**src/rtl/ram_arbiter.sv**
```systemverilog
// ram_arbiter: shares the system RAM between master 0 (CPU datapath) and
// master 1 (loader / DMA).
//
// IDLE -> ACCESS (RAM_WAIT+1 cycles of mem_cs) -> DONE (ack + rdata).
// DONE re-arbitrates, so back-to-back accesses take RAM_WAIT+2 cycles.
//
// Optional feature macro: ARB_RR_EN
//   defined   : round-robin tie-break using a last_owner register
//   undefined : fixed priority, master 0 always wins a tie
module ram_arbiter #(
  parameter int WORD_W   = 8,
  parameter int ADDR_W   = 5,
  parameter int RAM_WAIT = 0
) (
  input  logic              clock,
  input  logic              n_reset,
  input  logic              req0,
  input  logic              req1,
  input  logic              r_nw0,
  input  logic              r_nw1,
  input  logic [ADDR_W-1:0] addr0,
  input  logic [ADDR_W-1:0] addr1,
  input  logic [WORD_W-1:0] wdata0,
  input  logic [WORD_W-1:0] wdata1,
  output logic              gnt0,
  output logic              gnt1,
  output logic              ack0,
  output logic              ack1,
  output logic [WORD_W-1:0] rdata,
  output logic              mem_cs,
  output logic              mem_r_nw,
  output logic [ADDR_W-1:0] mem_addr,
  output logic [WORD_W-1:0] mem_wdata,
  input  logic [WORD_W-1:0] mem_rdata,
  output logic              owner,
  output logic              busy
);

  typedef enum logic [1:0] {IDLE, ACCESS, DONE} state_t;

  localparam logic [2:0] WAIT_INIT = 3'(RAM_WAIT);

  state_t     state, state_nx;
  logic [2:0] cnt;
  logic       take;
  logic       win;

`ifdef ARB_RR_EN
  logic last_owner;

  // Winner select: a lone request wins, a tie goes to whoever was not served last.
  always_comb begin
    win = req1 & (~req0 | ~last_owner);
  end

  // Remember the last master granted so ties alternate.
  always_ff @(posedge clock or negedge n_reset) begin
    if (!n_reset)  last_owner <= 1'b1;
    else if (take) last_owner <= win;
  end
`else
  // Winner select: master 1 only when master 0 is not asking.
  always_comb begin
    win = req1 & ~req0;
  end
`endif

  // rdata is the RAM output itself; meaningful only while the owner's ack is high.
  assign rdata = mem_rdata;

  // Next state, arbitration trigger and state-decoded outputs.
  always_comb begin
    state_nx = state;
    take     = 1'b0;
    mem_cs   = 1'b0;
    busy     = 1'b0;
    ack0     = 1'b0;
    ack1     = 1'b0;
    case (state)
      IDLE: begin
        take = req0 | req1;
        if (take) state_nx = ACCESS;
      end
      ACCESS: begin
        mem_cs = 1'b1;
        busy   = 1'b1;
        if (cnt == 3'd0) state_nx = DONE;
      end
      DONE: begin
        busy     = 1'b1;
        ack0     = ~owner;
        ack1     = owner;
        take     = req0 | req1;
        state_nx = take ? ACCESS : IDLE;
      end
      default: state_nx = IDLE;
    endcase
  end

  // State register, grant pulses, request capture and wait counter.
  always_ff @(posedge clock or negedge n_reset) begin
    if (!n_reset) begin
      state     <= IDLE;
      cnt       <= 3'd0;
      gnt0      <= 1'b0;
      gnt1      <= 1'b0;
      owner     <= 1'b0;
      mem_r_nw  <= 1'b0;
      mem_addr  <= '0;
      mem_wdata <= '0;
    end else begin
      state <= state_nx;
      gnt0  <= take & ~win;
      gnt1  <= take & win;
      if (take) begin
        // RAM-side signals only change here, so they stay put through IDLE.
        owner     <= win;
        mem_r_nw  <= win ? r_nw1  : r_nw0;
        mem_addr  <= win ? addr1  : addr0;
        mem_wdata <= win ? wdata1 : wdata0;
        cnt       <= WAIT_INIT;
      end else if (state == ACCESS && cnt != 3'd0) begin
        cnt <= cnt - 3'd1;
      end
    end
  end

endmodule

```
**config.mk**
```make
export PLATFORM = ihp-sg13g2
export DESIGN_NAME = ram_arbiter
export DESIGN_NICKNAME = d
export VERILOG_FILES = /design/src/rtl/ram_arbiter.sv
export SDC_FILE = /design/constraint.sdc
export NUM_CORES = 1
export LEC_CHECK = 0
export BUFFER_PORTS_ARGS = -buffer_cell sg13g2_buf_2
export CORE_AREA = 18 18 83 86
export DETAILED_ROUTE_END_ITERATION = 8
export DIE_AREA = 0 0 101 104
export PLACE_DENSITY = 0.95
export SYNTH_ARGS = -nofsm -noshare
export SYNTH_HDL_FRONTEND = slang
export SYNTH_SLANG_ARGS = --single-unit
export TNS_END_PERCENT = 100
```
**constraint.sdc**
```tcl
create_clock -name clock -period 1.6 [get_ports clock]
set_input_delay 0.08 -clock clock [delete_from_list [all_inputs] [get_ports clock]]
set_output_delay 0.08 -clock clock [all_outputs]
set_load 0.01 [all_outputs]
```
Word level (Yosys, flattened, before mapping). Index checks and enable logic that the tools add are counted. W data, S select, Z words.

Flip-flop bits (word level): 22. Input port bits: 40. Output and inout port bits: 29. Logic and storage cells: 42.

Add/sub/neg operators: 1. Equal/unequal tests: 4. Multiplexer cells: 14. Bitwise gates (word level): 7. Reduce and logical (&&, ||, !) cells: 8.

Operator list (number): $mux W8 (1); $mux W1 (7); $mux W3 (2); $pmux W2 S3 (1); $mux W5 (1); $mux W2 (2); $ne A2 B2 Y1 const B (2); $reduce_or A2 Y1 (2); $and A1 B1 Y1 (3); $logic_not A3 Y1 (1); $not A1 Y1 (3); $reduce_bool A3 Y1 (1); $sub A3 B1 Y3 const B (1); $eq A2 B1 Y1 const B (1); $eq A2 B2 Y1 const B (1); $logic_not A2 Y1 (1); $reduce_and A2 Y1 (1); $reduce_bool A2 Y1 (1); $logic_and A1 B1 Y1 (1); $or A1 B1 Y1 (1).

Longest topological paths before layout.
Word-level depth: 4. Mapped depth: 5. Gate-level depth less buffers: 3.

Worst setup path after synthesis. Ideal clock, no wire load.

Kind: flip-flop to flip-flop. Start: register state[0]. End: register mem_addr[1]. Setup time: 0.128 ns. Arrival time: 0.600 ns. Data required time: 1.472 ns. Slack: 0.871 ns. Cell stages (with the launch flop): 6. Buffers on the path: 2. Clock period less this slack: 0.729 ns. Cell sequence: dfrbpq_1 -> buf_16 -> nor2b_2 -> buf_8 -> a22oi_1 -> o21ai_1.

Cells in the longest elaborated chain, start to end: 3. Elaborated cells between the ends (all ways): 4. Classes of those cells: 1 x eq/ne; 1 x mux; 2 x reduce/logical.

RTL lines: start, declared (RTL line 43) `state_t state, state_nx;`; start signal, assigned (RTL line 112) `state <= state_nx;`; $eq A2 B2 Y1 or $logic_not A2 Y1 (tied branches) (RTL line 79) `case (state)`; $reduce_or A2 Y1 (no line) (*); $mux W1 (*); end signal, assigned (RTL line 119) `mem_addr <= win ? addr1 : addr0;`; end, declared (RTL line 32) `output logic [ADDR_W-1:0] mem_addr,`.

Mark *: on every way between the ends. The rest lies on a longest branch, timed or not. A chain may end at the register's enable or synchronous reset.

Worst setup path after layout.
Start: register state[0]. End: output busy.

Cells in the longest elaborated chain, start to end: 3. Elaborated cells between the ends (all ways): 4. Classes of those cells: 2 x eq/ne; 1 x mux; 1 x reduce/logical.

RTL lines: $eq A2 B1 Y1 or $eq A2 B2 Y1 (tied branches) (RTL line 79); $reduce_or A2 Y1 (no line) (*); $mux W1 (*) (RTL line 79); end, declared (RTL line 36) `output logic busy`.

Marked as above.

==> metrics.md <==
| Metric | Value |
|---|---|
| Status | `complete, no violations` |
| Antenna violations before repair | `0` |
| Max-fanout violation count | `0` |
| Final wirelength | `4.47 mm` |
| TritonCTS Buffers | `5` |
| I/O pins | `69` |
| Synth Instances | `119` |
| Hold slack | `a little under 0.09 ns` |
| Metal4 Wirelength | `141 um` |
| Setup crit end kind | `output port` |
| Most common cell after layout, fill and taps aside | `buf_2` |
| Worst hold-check path type | `in -> reg` |
| Die Y | `104 um` |
| Global route overflow | `0` |
| Placed cell area | `roughly 2400 um2` |
| Commonest cells after routing, fill and taps aside | `buf_2, dfrbpq_1, inv_1` |
| Root buffer cell | `buf_2` |
| Starting Density | `47.9%` |
| Vias | `1003` |
| Arrival @ worst endpoint | `1.00 ns` |
| Final count of hold timing violations | `0` |
| Number of max-cap violations | `0` |
| CP Max Fanout | `8` |
| Hold buffers post-CTS | `0` |
| Yosys warnings | `1` |
| Die area | `10500 um2` |
| Clk slew on worst S/H paths | `roughly 0.070 ns` |
| Fin crit period | `1.08 ns` |
| Cell taking the most area after synthesis | `dfrbpq_1` |
| Total Routing Usage GR | `roughly 6%` |
| DRC errors left | `0` |
| H-tree levels | `2` |
| Final-report max-slew violation count | `0` |
| Detailed-route vias per instance | `between 5 and 6` |
| PnR Total Power | `approximately 1.3 mW` |
| Share of cells above drive strength 1 | `34.9%` |
| RSZ-0062 raised after global routing | `false` |
| Startpoint Class | `flop` |
| LEAKAGE | `122 nW` |
| First-pass GRT wire length | `between 6 and 7 mm` |
| Clock Sinks | `22` |
| Count of final setup violators | `0` |
| Iter 0 DRT Violations | `48` |
| Core footprint | `4130 um2` |
| Synthesized area per cell | `between 15 and 20 um2` |
| Tapcell count | `0` |
| Row count | `17` |
| Total negative setup slack | `0 ns` |
| Setup Skew | `0.00416 ns` |
| Avg WL per Cell | `about 26 um` |
| Post-CTS setup buffers | `0` |
| Clock Tree Buf Depth | `2` |
| Metal3 wire len | `roughly 2.1 mm` |
| Peak VDD IR | `3.74 mV` |
| Power per standard cell area | `535 nW/um2` |
| Mapped cell area | `1980 um2` |
| Synth top area cells | `dfrbpq_1, a22oi_1, nor2b_1` |
| Netlist cell types | `20` |
| Slew HR | `91.2%` |
| Detailed-router iteration count before antenna repair | `4` |
| IO Port Bufs | `52` |
| Area fraction of the dominant cell type after synthesis | `54.4%` |
| Finished layout cell area | `between 2000 and 2500 um2` |
| WS Path Type | `reg -> out` |
| Worst Tran Pin Value | `around 0.22 ns` |
| Net count reported at finish | `215` |
| Fmax | `927 MHz` |
| N_diodes | `0` |
| Post-Syn Nets | `roughly 160` |
| Seq cells post-synth | `22` |
| ANT nets after route | `0` |
| CTS resizes | `0` |
| Synth-to-Final Area Change | `21.8%` |
| Number of global-route vias before repair | `just over 1k` |
| Data required, critical path | `~1.5 ns` |
| Clock latency on the worst-skew pair | `0.20 ns` |
| CTS tree | `built` |
| Die X-Extent | `roughly 100 um` |
| Sequential share of the synthesized area | `a little over half` |
| WL Metal2 | `2.22 mm` |
| Largest net degree at the start of global routing | `9` |
| Detailed Place HPWL | `3.65 mm` |
| GP Congestion | `0.566` |
| Fin crit share | `about two thirds` |
## synthesized netlist by cell type
master and instances:
nor2b_1 16, nor2_2 1, or2_1 2, inv_1 17, dfrbpq_1 22, nand2b_1 1
buf_16 1, or4_1 1, o21ai_1 15, buf_2 2, buf_1 8, buf_8 2
or3_1 1, nor3_1 3, nand2_1 2, nor2b_2 2, nand2b_2 1, a22oi_1 14
nor2_1 6, a21oi_1 2
## worst max-delay path, cell delays in order (launching register included)
cell and delay (ns):
dfrbpq_1 0.25, buf_1 0.19, nand2b_2 0.09, buf_1 0.14
nand2_1 0.06, buf_2 0.09
## stage by stage
step | util, % | cells | setup slack, ns
4_1_cts | 58.4 | 175 | 0.520
2_1_floorplan | - | 119 | 0.871
3_3_place_gp | 57.0 | 168 | 0.669
6_report | 58.4 | 175 | 0.521
3_5_place_dp | 57.0 | 168 | 0.611
5_1_grt | 58.4 | 175 | 0.429
## path summary, 6_finish.rpt
path,startpoint,end,slack (ns),cells past startpoint
worst max-delay path,state[0]$_DFFE_PN0P_,busy,0.52,5
worst min-delay path,wdata0[3],mem_wdata[3]$_DFFE_PN0P_,0.09,3
worst max register to register,state[0]$_DFFE_PN0P_,cnt[1]$_DFFE_PN0P_,0.57,5
worst min register to register,mem_wdata[3]$_DFFE_PN0P_,mem_wdata[3]$_DFFE_PN0P_,0.31,2
max in group asynchronous,n_reset,cnt[0]$_DFFE_PN0P_,1.17,2
min in group asynchronous,n_reset,gnt0$_DFF_PN0_,0.14,1
## layout make-up
| class | instances | area, um2 |
|---|---|---|
| Multi-Input combinational cell | 67 | 642 |
| Fill cell | 223 | 1720 |
| Inverter | 17 | 92.5 |
| Timing Repair Buffer | 62 | 544 |
| Clock inverter | 2 | 10.9 |
| Clock buffer | 5 | 45.4 |
| Sequential cell | 22 | 1080 |
## power breakdown
group | internal (mW) | total [mW] | switching [mW]
logic | 0.114 | 0.243 | 0.130
clock network | 0.0663 | 0.181 | 0.114
registers | 0.839 | 0.867 | 0.0272
total | 1.02 | 1.29 | 0.271
## routing by layer
| layer | up-vias | GRT usage (%) | share of wire (%) |
|---|---|---|---|
| Metal1 | 513 | - | - |
| Metal2 | 455 | 15.5 | 50 |
| Metal3 | 33 | 9.86 | 47 |
| Metal4 | 2 | 0.0473 | 3.2 |
| Metal5 | - | 0 | 0.022 |
## cells by family after synthesis
kind of cell | share of synthesized area, %
AOI/OAI and AO/OA | 15.5
buffers and inverters | 13.2
DFF | 54.4
and+or+nand+nor | 16.9
## sequential cells by signal, indices dropped and copies added, names as in the netlist
| register | cells |
|---|---|
| gnt0 | 1 |
| state | 2 |
| mem_addr | 5 |
| gnt1 | 1 |
| cnt | 3 |
| owner | 1 |
| mem_wdata | 8 |
| mem_r_nw | 1 |
Power figures use the tool's default switching activity.
